**src/rtl/pipe_hazard_ctrl_pkg.sv**
```systemverilog
// -----------------------------------------------------------------------------
// pipe_hazard_ctrl_pkg
// Shared definitions for the pipeline hazard sequencer.
//   state_e   : sequencer state (S_RUN = 1'b0, S_WAIT = 1'b1)
//   REG_ZERO  : architectural register zero, never a real dependency
// -----------------------------------------------------------------------------
package pipe_hazard_ctrl_pkg;

  typedef enum logic {
    S_RUN  = 1'b0,
    S_WAIT = 1'b1
  } state_e;

  localparam logic [4:0] REG_ZERO = 5'd0;

endpackage : pipe_hazard_ctrl_pkg

```
**src/rtl/pipe_hazard_ctrl_mem_wait_timer.sv**
```systemverilog
// -----------------------------------------------------------------------------
// mem_wait_timer
// Counts how long a data memory access has been outstanding and flags the
// cycle on which it must be abandoned.
// Ports:
//   clk        : clock, rising edge
//   reset      : asynchronous active-low reset (clears the counter)
//   start_i    : access just missed its first cycle, count restarts at 1
//   clear_i    : access finished or was abandoned, count returns to 0
//   advance_i  : still waiting, count increments
//   timeout_o  : counter has reached MEM_TIMEOUT-1 (qualified by the caller)
// -----------------------------------------------------------------------------
module mem_wait_timer #(
  parameter int MEM_TIMEOUT = 16,
  parameter int CNT_W       = 5
) (
  input  logic clk,
  input  logic reset,
  input  logic start_i,
  input  logic clear_i,
  input  logic advance_i,
  output logic timeout_o
);

  localparam logic [CNT_W-1:0] CNT_LAST = CNT_W'(MEM_TIMEOUT - 1);

  logic [CNT_W-1:0] cnt_q;

  // NOTE: sequential state uses non-blocking assignments so every register
  // samples pre-edge values regardless of block ordering; the asynchronous
  // reset is in the sensitivity list so it acts without a clock.
  always_ff @(posedge clk or negedge reset) begin
    if (!reset) begin
      cnt_q <= '0;
    end else if (start_i) begin
      cnt_q <= CNT_W'(1);
    end else if (clear_i) begin
      cnt_q <= '0;
    end else if (advance_i) begin
      cnt_q <= cnt_q + 1'b1;
    end
  end

  assign timeout_o = (cnt_q == CNT_LAST);

endmodule : mem_wait_timer

```
**src/rtl/pipe_hazard_ctrl.sv**
```systemverilog
// -----------------------------------------------------------------------------
// pipe_hazard_ctrl
// Central stall/flush sequencer for a 5-stage pipeline. Freezes the pipe while
// a multi-cycle data memory access is outstanding (with timeout), flushes
// IF/ID and ID/EX on a taken branch resolved in EX, and inserts a one-cycle
// bubble on a load-use dependency. Control outputs are combinational; only
// the FSM state, wait counter and sticky mem_err are registered.
// Ports:
//   clk, reset (async active-low)
//   ID_rs, ID_rt, ID_UseRt            : source operands of the ID instruction
//   EX_MemRead, EX_Write_register     : load destination in EX
//   EX_Branch, EX_Zero                : branch resolution in EX
//   MEM_MemRd, MEM_MemWr, mem_ack     : data memory handshake in MEM
//   PC_Write, IF_ID_Write, IF_ID_Flush, ID_EX_Write, ID_EX_Flush,
//   EX_MEM_Write, MEM_WB_Flush        : pipeline register controls
//   mem_req                           : data memory request
//   mem_err                           : sticky, an access timed out
// Optional: define HAZARD_PERF_CNT_EN to add 32-bit perf_stall / perf_flush
// event counters.
// -----------------------------------------------------------------------------
module pipe_hazard_ctrl
  import pipe_hazard_ctrl_pkg::*;
#(
  parameter int MEM_TIMEOUT = 16,
  parameter int CNT_W       = 5
) (
  input  logic       clk,
  input  logic       reset,
  input  logic [4:0] ID_rs,
  input  logic [4:0] ID_rt,
  input  logic       ID_UseRt,
  input  logic       EX_MemRead,
  input  logic [4:0] EX_Write_register,
  input  logic       EX_Branch,
  input  logic       EX_Zero,
  input  logic       MEM_MemRd,
  input  logic       MEM_MemWr,
  input  logic       mem_ack,
  output logic       PC_Write,
  output logic       IF_ID_Write,
  output logic       IF_ID_Flush,
  output logic       ID_EX_Write,
  output logic       ID_EX_Flush,
  output logic       EX_MEM_Write,
  output logic       MEM_WB_Flush,
  output logic       mem_req,
  output logic       mem_err
`ifdef HAZARD_PERF_CNT_EN
  ,
  output logic [31:0] perf_stall,
  output logic [31:0] perf_flush
`endif
);

  state_e state_q;
  logic   mem_err_q;

  logic access, in_wait, timer_hit, timed_out;
  logic frozen, br_taken, ld_hazard, ld_use;

  assign access    = MEM_MemRd | MEM_MemWr;
  assign in_wait   = (state_q == S_WAIT);
  assign timed_out = in_wait & ~mem_ack & timer_hit;

  mem_wait_timer #(
    .MEM_TIMEOUT(MEM_TIMEOUT),
    .CNT_W      (CNT_W)
  ) u_timer (
    .clk      (clk),
    .reset    (reset),
    .start_i  (~in_wait & access & ~mem_ack),
    .clear_i  (in_wait & (mem_ack | timer_hit)),
    .advance_i(in_wait & ~mem_ack & ~timer_hit),
    .timeout_o(timer_hit)
  );

  // Everything is gated by reset so an assertion mid-wait drops mem_req and
  // the freeze immediately, without waiting for the registers to clear.
  assign frozen    = reset & (in_wait ? (~mem_ack & ~timer_hit)
                                      : (access & ~mem_ack));
  assign br_taken  = reset & ~frozen & EX_Branch & EX_Zero;
  assign ld_hazard = EX_MemRead & (EX_Write_register != REG_ZERO) &
                     ((EX_Write_register == ID_rs) |
                      (ID_UseRt & (EX_Write_register == ID_rt)));
  assign ld_use    = reset & ~frozen & ~br_taken & ld_hazard;

  assign mem_req = reset & (in_wait | access);
  assign mem_err = mem_err_q;

  // NOTE: every output gets a default before the priority chain so no path
  // leaves a signal unassigned, which would infer a latch.
  always_comb begin
    PC_Write     = 1'b1;
    IF_ID_Write  = 1'b1;
    IF_ID_Flush  = 1'b0;
    ID_EX_Write  = 1'b1;
    ID_EX_Flush  = 1'b0;
    EX_MEM_Write = 1'b1;
    MEM_WB_Flush = 1'b0;
    if (frozen) begin
      // Hold everything upstream of MEM; WB sees bubbles until MEM completes.
      PC_Write     = 1'b0;
      IF_ID_Write  = 1'b0;
      ID_EX_Write  = 1'b0;
      EX_MEM_Write = 1'b0;
      MEM_WB_Flush = 1'b1;
    end else if (br_taken) begin
      IF_ID_Flush = 1'b1;
      ID_EX_Flush = 1'b1;
    end else if (ld_use) begin
      PC_Write    = 1'b0;
      IF_ID_Write = 1'b0;
      ID_EX_Flush = 1'b1;
    end
  end

  always_ff @(posedge clk or negedge reset) begin
    if (!reset) begin
      state_q   <= S_RUN;
      mem_err_q <= 1'b0;
    end else begin
      case (state_q)
        S_RUN: begin
          if (access && !mem_ack) state_q <= S_WAIT;
        end
        S_WAIT: begin
          // Ack wins over a timeout landing on the same cycle.
          if (mem_ack) begin
            state_q <= S_RUN;
          end else if (timed_out) begin
            state_q   <= S_RUN;
            mem_err_q <= 1'b1;
          end
        end
        default: state_q <= S_RUN;
      endcase
    end
  end

`ifdef HAZARD_PERF_CNT_EN
  logic [31:0] perf_stall_q, perf_flush_q;

  always_ff @(posedge clk or negedge reset) begin
    if (!reset) begin
      perf_stall_q <= '0;
      perf_flush_q <= '0;
    end else begin
      if (frozen || ld_use) perf_stall_q <= perf_stall_q + 32'd1;
      if (br_taken)         perf_flush_q <= perf_flush_q + 32'd1;
    end
  end

  assign perf_stall = perf_stall_q;
  assign perf_flush = perf_flush_q;
`endif

endmodule : pipe_hazard_ctrl

```
**config.mk**
```make
export PLATFORM = ihp-sg13g2
export DESIGN_NAME = pipe_hazard_ctrl
export DESIGN_NICKNAME = d
export VERILOG_FILES = /design/src/rtl/pipe_hazard_ctrl_pkg.sv /design/src/rtl/pipe_hazard_ctrl_mem_wait_timer.sv /design/src/rtl/pipe_hazard_ctrl.sv
export SDC_FILE = /design/constraint.sdc
export NUM_CORES = 1
export LEC_CHECK = 0
export BUFFER_PORTS_ARGS = -buffer_cell sg13g2_buf_4
export CORE_AREA = 18 18 81 84
export DETAILED_ROUTE_END_ITERATION = 6
export DIE_AREA = 0 0 99 102
export PLACE_DENSITY = 0.55
export RECOVER_POWER = 100
export SLEW_MARGIN = 0
export SYNTH_ARGS = -nofsm -noshare
export SYNTH_HDL_FRONTEND = slang
export SYNTH_SLANG_ARGS = --single-unit
```
**constraint.sdc**
```tcl
create_clock -name clk -period 1.3 [get_ports clk]
set_input_delay 0.26 -clock clk [delete_from_list [all_inputs] [get_ports clk]]
set_output_delay 0.26 -clock clk [all_outputs]
set_load 0.02 [all_outputs]
```
### Yosys cells after proc, flatten, opt, wreduce, memory -nomap -nowiden

Cells that the tools add are included.

* bits in registers: 7
* output and inout port bits: 9
* bits of input ports: 24
* logic and storage cells: 57

* reductions and logical operators: 5
* equal/unequal tests: 3
* multiplexer cells: 18
* bitwise gates (word level): 27
* add/subtract/negate cells: 1

Operators with widths (count)
* $and A1 B1 Y1: 18
* $mux W5: 3
* $mux W1: 14
* $eq A5 B5 Y1: 2
* $add A5 B1 Y5 const B: 1
* $eq A5 B4 Y1 const B: 1
* $not A1 Y1: 5
* $reduce_bool A5 Y1: 1
* $or A1 B1 Y1: 4
* $reduce_and A3 Y1: 1
* $reduce_bool A3 Y1: 1
* $pmux W1 S2: 1
* $logic_and A1 B1 Y1: 1
* $logic_not A1 Y1: 1

### Logic depth before layout (Yosys ltp)

Gate-level depths: netlist of the first run.

* depth after elaboration: 15
* mapped depth: 6

### Modules after synthesis

Synthesis of the first run repeated with hierarchy kept, for this count alone.

* cell total of the unflattened synthesis: 67
* area total of the unflattened synthesis: 970.7 sq um

By module, submodules not included
* pipe_hazard_ctrl: area an instance 540.7 sq um, instances 1, cells an instance 43, sequential area each 98.0 sq um
* mem_wait_timer: area an instance 430.0 sq um, instances 1, cells an instance 24, sequential area each 244.9 sq um

### Worst setup path after synthesis of the first run

OpenSTA, ideal clock, no wires.

* path kind: reg2out
* start: register u_timer.cnt_q[0]
* end: output PC_Write
* path buffers: 1
* setup slack: -4 ps
* arrival time: 1044 ps
* cell stages (with the launch flop): 7
* data required time: 1040 ps
* cell sequence: dfrbpq_1 -> nand4_1 -> nor2_2 -> a21oi_2 -> and2_1 -> nor2_1 -> buf_1

* word-level cells in the longest chain between the ends: 15

Ends and longest elaborated chain
* start: declaration: line pipe_hazard_ctrl_mem_wait_timer.sv:27 `logic [CNT_W-1:0] cnt_q;`
* start signal: assignment: line pipe_hazard_ctrl_mem_wait_timer.sv:40 `cnt_q <= cnt_q + 1'b1;`
* $eq A5 B4 Y1 *: line pipe_hazard_ctrl_mem_wait_timer.sv:44 `assign timeout_o = (cnt_q == CNT_LAST);`
* $not A1 Y1 *: line pipe_hazard_ctrl.sv:79 `assign frozen = reset & (in_wait ? (~mem_ack & ~timer_hit)`
* $and A1 B1 Y1 *: line pipe_hazard_ctrl.sv:79
* $mux W1 *: line pipe_hazard_ctrl.sv:79
* $and A1 B1 Y1 *: line pipe_hazard_ctrl.sv:79
* $not A1 Y1: line pipe_hazard_ctrl.sv:81, pipe_hazard_ctrl.sv:85
* $and A1 B1 Y1: line pipe_hazard_ctrl.sv:81, pipe_hazard_ctrl.sv:85
* $and A1 B1 Y1 (2 in series): line pipe_hazard_ctrl.sv:81 `assign br_taken = reset & ~frozen & EX_Branch & EX_Zero;`
* $not A1 Y1: line pipe_hazard_ctrl.sv:85 `assign ld_use = reset & ~frozen & ~br_taken & ld_hazard;`
* $and A1 B1 Y1 (2 in series): line pipe_hazard_ctrl.sv:85
* $mux W1 (2 in series)
* $mux W1 *
* end: declaration: line pipe_hazard_ctrl.sv:39 `output logic PC_Write,`

Every way passes the cells marked *; elsewhere a longest branch is shown, timed or not.

### Worst setup path in the final report of the first run

* start: input EX_Write_register[0]
* end: output ID_EX_Flush

* word-level cells in the longest chain between the ends: 8
* elaborated cells on any way between the ends: 11
* those cells by class: eq/ne (2); mux (3); bitwise (5); reduce/logical (1)

Ends and longest elaborated chain
* start: declaration: line pipe_hazard_ctrl.sv:33 `input logic [4:0] EX_Write_register,`
* $eq A5 B5 Y1: line pipe_hazard_ctrl.sv:84 `(ID_UseRt & (EX_Write_register == ID_rt)));`
* $and A1 B1 Y1: line pipe_hazard_ctrl.sv:84
* $or A1 B1 Y1: line pipe_hazard_ctrl.sv:83 `((EX_Write_register == ID_rs) |`
* $and A1 B1 Y1 *: line pipe_hazard_ctrl.sv:82 `assign ld_hazard = EX_MemRead & (EX_Write_register != REG_ZERO) &`
* $and A1 B1 Y1 *: line pipe_hazard_ctrl.sv:85
* $mux W1 *: line pipe_hazard_ctrl.sv:110 `end else if (ld_use) begin`
* $mux W1 *: line pipe_hazard_ctrl.sv:107 `end else if (br_taken) begin`
* $mux W1 *: line pipe_hazard_ctrl.sv:100 `if (frozen) begin`
* end: declaration: line pipe_hazard_ctrl.sv:43 `output logic ID_EX_Flush,`

Marks and branches as above.

==> run_results.csv, run 1 <==
group,metric,value,unit
clock_tree,clock_sinks,7,
floorplanning,nWellTaps,0,
setup_path,crit_path_end_kind,"primary output",
route,drt_iter0_drc,38,
finish,postLayoutCellArea,1593,sq um
floorplanning,initial_utilization,23.21,%
power_and_ir_drop,ir_drop,1.540,mV
sta,setup_slack,-0.01246,ns
outcome,outcome,"finished, violations left",
setup_path,path_class,"primary input to primary output",
run,drv_cap,0,
clock_tree,clk_latency,0.15,ns
sta,relSlewSlack,91.82,%
global_routing,grt_max_degree,8,
logic_synthesis,synth.avg_cell_area,14.77,sq um
finish,diodes,0,
clock_tree,h-tree-depth,1,
route,via_per_inst,5.027,
floorplanning,coreArea,4010,sq um
sta,finalMaxSlewViolations,0,
sta,fanout_violations,0,
power_and_ir_drop,p_per_area,353.9,nW/um^2
logic_synthesis,synthTopCellsByCount,"xor2_1 (10), dfrbpq_1 (7), o21ai_1 (7)",
clock_tree,cts_tree,"built",
logic_synthesis,yosys_warnings,1,
place,gp_routability_congestion,0.5577,
logic_synthesis,yosys.area.top_type_share,36.84,%
route,vias,568,
place,place_ws,0.01036,ns
setup_path,r2r_end,"mem_err",
logic_synthesis,synth_most_common_cell,"xor2_1",
clock_tree,numCtsBuffers,3,
floorplanning,die_area,10100,sq um
clock_tree,hold_buffers,0,
sta,fin_crit_sh,101.0,%
hold_path,hp-start,"mem_err",
place,place_area,1406,sq um
sta,worst_clock_skew,0.005482,ns
logic_synthesis,syn-num-nets,87,
sta,setup_viol_count_final,1,
setup_path,r2r_slack,0.07,ns
sta,hold_viol,0,
clock_tree,clk_pin_slew,0.04,ns
floorplanning,io_pins,33,
global_routing,gr-usage-all-layers,3.932,%
global_routing,grt_pass1_vias,614,
sta,grt_setup_unrepaired,"yes",
route,drc,0,
clock_tree,root_buffer,"buf_2",
setup_path,crit_arrival,1.05,ns
logic_synthesis,ys_types,23,
hold_path,hp-class,"flop to flop",
outcome,violations,"setup timing",
finish,synthToLayoutAreaGrowth,71.15,%
global_routing,grt_pass1_wl,4.204,mm
floorplanning,rows,17,
logic_synthesis,synthTopCellsByArea,"dfrbpq_1 (37%), xor2_1 (16%), o21ai_1 (6.8%)",
logic_synthesis,synth_top_area_cell,"dfrbpq_1",
sta,tightestPinTransition,0.2050,ns
floorplanning,dieHeight,102,um
route,drtAntennaViolNets,0,
finish,stdcell_count,113,
setup_path,critPathRequiredTime,1.04,ns
place,numPlacedInstances,96,
route,dr.pass1.iters,4,
logic_synthesis,synth_top_flop_cell,"dfrbpq_1",
logic_synthesis,syn_area,930.8,sq um
hold_path,hold_depth,1,
hold_path,whs_endpoint,"mem_err",
finish,nets,138,
logic_synthesis,synthCells,63,
clock_tree,clockBufferDepth,2,
setup_path,r2r_cells,11,
power_and_ir_drop,power_leakage,161.6,nW
finish,drive_above_1_share,44.25,%
route,wl_per_cell,23.62,um
logic_synthesis,ys_seq_elements,7,
setup_path,startpoint_type,"primary input",
finish,utilization,39.73,%
sta,fin_crit,1.312,ns
logic_synthesis,yosysSeqAreaShare,36.84,%
route,drt_wl_total,2.669,mm
setup_path,r2r-start,"u_timer.cnt_q[2]",
setup_path,cp_max_fo,3,
global_routing,overflow,0,
place,portBuffers,32,
sta,max_freq,0.7619,GHz
global_routing,antenna_found_initial,0,
place,place_hpwl,2.115,mm
floorplanning,die_x,99,um
## through the flow
step / setup TNS, ns / total power [mW] / hold WS [ns]
CTS: -0.02129 / 0.5580 / 0.2944
floorplan: 0 / 0.3786 / 0.2670
detailed placement: 0 / 0.4549 / 0.2819
global route: -0.3567 / 0.5967 / 0.3131
global placement: 0 / 0.4536 / 0.2766
finish: -0.01246 / 0.5637 / 0.2975
## sequential cells by signal (all words and copies together), names as in the netlist
register       count
u_timer.cnt_q      5
mem_err            1
in_wait            1
## power by group
group,switching (mW),internal [mW],total [mW]
registers,0.00617,0.309,0.315
logic,0.0640,0.0843,0.148
clock network,0.0522,0.0479,0.100
total,0.122,0.441,0.564
## worst max-delay path, stage by stage
cell,delay [ns]
buf_4,0.06
xor2_1,0.11
nor4_2,0.15
a22oi_1,0.10
o21ai_1,0.12
nor2b_1,0.13
buf_4,0.12
## cells by family after synthesis
kind of cell | synth area share, %
simple gates | 29.44
buf+inv | 2.144
flops | 36.84
xor+xnor | 18.71
compound gates | 12.86
## metal layers
layer	GRT usage, %	vias to the layer above	routed length [um]
Metal5	0	-	0
Metal2	9.450	247	1420
Metal3	6.540	4	1222
Metal4	0	0	25
Metal1	-	317	-
## what timing repair did
action	in CTS	in global routing
setup buffers	10	5
pin swaps	2	3
setup endpoints to repair	4	8
gates cloned	0	0
resized for setup	2	11
## cells in the final DEF (no fill, tap or decap), types with 2 or more instances in the layout
master	netlist	final
buf_2	0	5
nor3_1	2	2
nand2_1	4	4
buf_8	0	3
nor2b_1	4	4
nor2_1	6	4
a21oi_1	2	2
buf_4	0	30
nand3_1	2	2
nor2_2	1	3
buf_1	2	13
xnor2_1	2	2
o21ai_1	7	7
dfrbpq_2	0	3
dfrbpq_1	7	4
xor2_1	10	10
nand2b_1	3	2
## how the worst max path moves through the flow
stage / end / cells past startpoint / slack, ns / startpoint
final: ID_EX_Flush / 7 / -0.01 / EX_Write_register[0]
after global routing: ID_EX_Flush / 7 / -0.09 / EX_Write_register[0]
after floorplan: PC_Write / 6 / 0.07 / u_timer.cnt_q[0]
after detailed placement: ID_EX_Flush / 7 / 0.01 / EX_Write_register[0]
after CTS: IF_ID_Write / 6 / -0.01 / u_timer.cnt_q[1]
after global placement: IF_ID_Write / 7 / 0.05 / EX_Write_register[0]
## cell type report
class	count	area [sq um]
Timing Repair Buffer	48	618.7
Fill cell	265	2417
Sequential cell	7	348.4
Clock inverter	1	5.443
Clock buffer	3	27.22
Multi-Input combinational cell	53	582.4
Inverter	1	10.89
Note: power is estimated with default switching activity, not from simulation.
==> inputs of run 2 (changes only) <==
- BUFFER_PORTS_ARGS: -buffer_cell sg13g2_buf_4 -> unset
- DONT_BUFFER_PORTS: unset -> 1
- PLACE_DENSITY: 0.55 -> unset
==> run_results.csv, run 2 (synthesis results as in run 1) <==
group,metric,value,unit
route,routed.top_layer,"Metal5",
setup_path,cp_num_buf_inv,0,
sta,setup_tns,0,ns
power_and_ir_drop,power.share.clock,20.1,%
sta,max_freq,0.7984,GHz
clock_tree,clock_sinks,7,
setup_path,r2r-start,"u_timer.cnt_q[1]",
setup_path,r2r_slack,0.48,ns
sta,fin_crit_sh,96.35,%
setup_path,cp_max_fo,3,
setup_path,path_cells,"nand4_1 > nor2_2 > a21oi_2 > and2_2 > nor2_2",
route,route.layer.metal2.wl,990,um
finish,largest_reg_flops,5,
clock_tree,clk_latency,0.15,ns
finish,regMostFlops,"u_timer.cnt_q",
route,wl_metal4,50,um
global_routing,antenna_found_initial,0,
setup_path,r2r_cells,5,
sta,relSlewSlack,91.75,%
finish,postLayoutCellArea,1061,sq um
setup_path,r2r_end,"u_timer.cnt_q[3]",
route,drt_iter0_drc,26,
sta,fanout_violations,0,
sta,fin_crit,1.253,ns
global_routing,grt_pass1_wl,3.427,mm
sta,whs,0.1979,ns
route,dr.pass1.iters,4,
hold_path,hp-class,"primary input to async pin",
finish,nets,101,
power_and_ir_drop,p_switching,105.9,uW
floorplanning,die_x,99,um
clock_tree,h-tree-depth,1,
power_and_ir_drop,switching_share,21.16,%
floorplanning,nWellTaps,0,
global_routing,gr-usage-all-layers,3.223,%
sta,hold_viol,0,
setup_path,path_class,"flop to primary output",
route,via_per_inst,6.211,
finish,utilization,26.47,%
route,vias,472,
place,gp_routability_congestion,0.5981,
route,wl_metal3,1.148,mm
place,place_area,958.0,sq um
floorplanning,dieHeight,102,um
power_and_ir_drop,p_comb_share,17.2,%
finish,stdcell_count,76,
finish,final_common_cell,"xor2_1",
power_and_ir_drop,p_per_area,471.6,nW/um^2
clock_tree,clockBufferDepth,2,
setup_path,critPathRequiredTime,1.04,ns
floorplanning,coreArea,4010,sq um
route,drtAntennaViolNets,0,
power_and_ir_drop,ir_drop,1.071,mV
place,portBuffers,0,
setup_path,critPathMaxStageDelay,0.21,ns
route,drc,0,
sta,finalMaxSlewViolations,0,
sta,grt_setup_unrepaired,"yes",
global_routing,grt_max_degree,12,
sta,tightestPinTransition,0.2068,ns
route,wl_per_cell,28.84,um
setup_path,crit_family,"simple AND/OR/NAND/NOR gates",
finish,final_cell_mix,"xor2_1 (10), buf_1 (9), o21ai_1 (7), buf_2 (5), dfrbpq_1 (5)",
setup_path,cp_common_cell,"nor2_2",
setup_path,crit_path_end_kind,"primary output",
sta,setup_viol_count_final,0,
finish,drive_above_1_share,22.37,%
setup_path,startpoint_type,"flop",
clock_tree,clk_pin_slew,0.05,ns
clock_tree,root_buffer,"buf_2",
finish,diodes,0,
floorplanning,io_pins,33,
run,drv_cap,0,
power_and_ir_drop,power_leakage,185.9,nW
place,numPlacedInstances,66,
global_routing,overflow,0,
floorplanning,die_area,10100,sq um
power_and_ir_drop,pwr-share-seq,62.7,%
route,drt_wl_total,2.192,mm
finish,synthToLayoutAreaGrowth,14.03,%
floorplanning,initial_utilization,23.21,%
floorplanning,rows,17,
power_and_ir_drop,power.internal,394.5,uW
place,place_hpwl,1.835,mm
global_routing,grt_pass1_vias,505,
clock_tree,cts_tree,"built",
sta,worst_clock_skew,0.005123,ns
outcome,outcome,"finished clean",
setup_path,critPathSlowestCell,"dfrbpq_2",
setup_path,crit_arrival,0.99,ns
clock_tree,numCtsBuffers,3,
==> run 2: power by group through the flow <==
stage               Sequential, mW  Combinational [mW]  Clock, mW
floorplan                    0.322              0.0564          0
global placement             0.317              0.0763          0
detailed placement           0.317              0.0788          0
CTS                          0.313              0.0790      0.101
global route                 0.314              0.0956      0.113
finish                       0.314              0.0860      0.101
==> run 2: timing repair <==
action                     4_1_cts  5_1_grt
pin swaps                        1        5
hold endpoints to repair         0        0
setup buffers                    1        5
resized for setup                0        8
hold buffers                     0        0
gates cloned                     0        0
setup endpoints to repair        6        7
==> run 2: metal layers <==
metal	GRT usage, %	vias to the layer above
Metal1	-	242
Metal2	6.958	214
Metal3	5.760	14
Metal4	0.2821	2
Metal5	0	-
==> run 2: area by class of cell <==
type	count	area, sq um
inverters	1	5.443
flip-flops and latches	7	346.6
fillers	288	2948
multi-input cells	53	593.3
clock buffers	3	27.22
repair buffers	11	83.46
clock inverters	1	5.443
==> run 2: worst max-delay path by stage <==
stage | cells past startpoint | startpoint | slack, ns | to
6_report | 5 | u_timer.cnt_q[2] | 0.05 | IF_ID_Write
5_1_grt | 5 | u_timer.cnt_q[1] | -0.04 | PC_Write
4_1_cts | 5 | u_timer.cnt_q[3] | -0.001 | IF_ID_Flush
3_5_place_dp | 5 | EX_Write_register[0] | 0.08 | ID_EX_Flush
3_3_place_gp | 5 | EX_Write_register[0] | 0.12 | ID_EX_Flush
2_1_floorplan | 6 | u_timer.cnt_q[0] | 0.07 | PC_Write
==> run 2: per-stage QoR <==
stage          total power [mW]  setup WS [ns]
2_1_floorplan            0.3786        0.07237
5_1_grt                  0.5228       -0.04252
4_1_cts                  0.4927      -0.001493
3_3_place_gp             0.3932         0.1218
3_5_place_dp             0.3959        0.08222
6_report                 0.5006        0.04749
==> inputs of run 3 (changes only) <==
--- a/config.mk
+++ b/config.mk
@@ -7,2 +7,4 @@
 export LEC_CHECK = 0
+export CELL_PAD_IN_SITES_DETAIL_PLACEMENT = 1
+export CELL_PAD_IN_SITES_GLOBAL_PLACEMENT = 2
 export CORE_AREA = 18 18 81 84
@@ -11,2 +13,3 @@
 export DONT_BUFFER_PORTS = 1
+export PLACE_DENSITY_LB_ADDON = 0.1
 export RECOVER_POWER = 100
==> constraint.sdc (replaced) <==
create_clock -name clk -period 1.1 [get_ports clk]
set_input_delay 0.165 -clock clk [delete_from_list [all_inputs] [get_ports clk]]
set_output_delay 0.165 -clock clk [all_outputs]
set_load 0.02 [all_outputs]
==> run_results.csv, run 3 (synthesis results as in run 1) <==
group,metric,value,unit
outcome,outcome,"finished, violations left",
outcome,violations,"setup timing",
finish,regMostFlops,"u_timer.cnt_q",
place,place_hpwl,1.926,mm
finish,utilization,27.19,%
finish,final_common_cell,"xor2_1",
sta,worst_clock_skew,0.006717,ns
setup_path,path_class,"flop to primary output",
setup_path,crit_path_end_kind,"primary output",
setup_path,cp_max_fo,3,
sta,setup_viol_count_final,6,
clock_tree,clockBufferDepth,2,
sta,fin_crit_sh,102.7,%
setup_path,critPathRequiredTime,0.94,ns
place,place_area,1022,sq um
route,wl_per_cell,28.40,um
finish,fillers,311,
floorplanning,rows,17,
floorplanning,initial_utilization,23.21,%
setup_path,crit_arrival,0.96,ns
finish,largest_reg_flops,5,
sta,setup_slack,-0.02996,ns
global_routing,overflow,0,
setup_path,startpoint_type,"flop",
global_routing,antenna_found_initial,0,
power_and_ir_drop,ir_drop,2.232,mV
place,portBuffers,0,
finish,postLayoutCellArea,1090,sq um
floorplanning,dieHeight,102,um
route,drt_iter0_drc,10,
route,drtAntennaViolNets,0,
floorplanning,die_x,99,um
floorplanning,coreArea,4010,sq um
hold_path,hp-class,"primary input to async pin",
sta,finalMaxSlewViolations,0,
clock_tree,root_buffer,"buf_2",
clock_tree,h-tree-depth,1,
setup_path,r2r-start,"u_timer.cnt_q[0]",
place,gp_routability_congestion,0.5003,
finish,diodes,0,
finish,multiInputGateArea,573.4,sq um
finish,register_area,346.6,sq um
setup_path,r2r_end,"u_timer.cnt_q[3]",
sta,tightestPinTransition,0.2101,ns
run,drv_cap,0,
global_routing,gr-usage-all-layers,3.317,%
floorplanning,nWellTaps,0,
route,drt_wl_total,2.215,mm
sta,grt_setup_unrepaired,"yes",
power_and_ir_drop,p_per_area,546.0,nW/um^2
floorplanning,die_area,10100,sq um
sta,max_freq,0.8850,GHz
clock_tree,hold_buffers,0,
global_routing,grt_max_degree,12,
sta,fin_crit,1.130,ns
clock_tree,cts_tree,"built",
clock_tree,clk_latency,0.15,ns
finish,final_cell_mix,"xor2_1 (10), buf_1 (8), o21ai_1 (7), buf_2 (6)",
floorplanning,io_pins,33,
sta,hold_viol,0,
setup_path,r2r_cells,5,
power_and_ir_drop,finalPower,595.4,uW
finish,nets,103,
route,drc,0,
finish,synthToLayoutAreaGrowth,17.15,%
sta,relSlewSlack,91.62,%
clock_tree,clk_pin_slew,0.05,ns
global_routing,grt_pass1_vias,547,
setup_path,r2r_slack,0.26,ns
route,via_per_inst,5.795,
clock_tree,clock_sinks,7,
sta,fanout_violations,0,
finish,drive_above_1_share,20.51,%
route,dr.pass1.iters,2,
route,vias,452,
global_routing,grt_pass1_wl,3.542,mm
power_and_ir_drop,power_leakage,177.5,nW
place,place_ws,0.08438,ns
clock_tree,numCtsBuffers,3,
==> run 3: changes by cell type in the layout (fill, tap and decap cells not counted), sizes merged <==
cell,delta
buf,+2
==> run 3: area by class of cell <==
class                           count  area share, %
Clock inverter                      1         0.4992
Sequential cell                     7          31.78
Clock buffer                        3          2.496
Timing Repair Buffer               13          12.15
Multi-Input combinational cell     53          52.58
Inverter                            1         0.4992
==> run 3: metal layers <==
layer,wire length [um],vias to the layer above,track usage [%],part of all wire (%)
Metal2,1190,204,7.616,54
Metal5,0,-,0,0
Metal4,0,0,0,0
Metal3,1025,0,5.797,46
Metal1,-,248,-,-
==> run 3: timing repair <==
item | CTS | global route
resized for setup | 2 | 2
pin swaps | 3 | 2
endpoints found under the setup margin | 7 | 7
setup buffers | 3 | 1
==> run 3: worst max path at each step <==
| stage | startpoint | to | slack [ns] | cells after the start |
|---|---|---|---|---|
| 3_5_place_dp | EX_Write_register[1] | ID_EX_Flush | 0.08 | 6 |
| 4_1_cts | u_timer.cnt_q[3] | ID_EX_Flush | -0.05 | 6 |
| 5_1_grt | u_timer.cnt_q[1] | ID_EX_Flush | -0.16 | 6 |
| 2_1_floorplan | u_timer.cnt_q[0] | ID_EX_Write | -0.02 | 6 |
| 3_3_place_gp | EX_Write_register[0] | PC_Write | 0.07 | 6 |
| 6_report | u_timer.cnt_q[1] | ID_EX_Flush | -0.03 | 6 |
==> run 3: power by group <==
part           total [mW]  switching (mW)  internal, mW
Combinational       0.109          0.0576        0.0517
Clock               0.117          0.0600        0.0566
Sequential          0.369         0.00478         0.365
Total               0.595           0.122         0.473
==> run 3: worst max-delay path: stages (launching register included) <==
cell and delay [ns]:
dfrbpq_2 0.20, nand4_1 0.16, nor2_2 0.10, a21oi_2 0.08, nand2b_1 0.11, nor2b_1 0.06
buf_2 0.11
==> run 3: per-stage QoR <==
step	hold slack, ns	cells	TNS [ns]
2_1_floorplan	0.2620	63	-0.03955
3_3_place_gp	0.2661	70	0
3_5_place_dp	0.2665	70	0
4_1_cts	0.1040	77	-0.2634
5_1_grt	0.08598	78	-1.007
6_report	0.1042	78	-0.1156
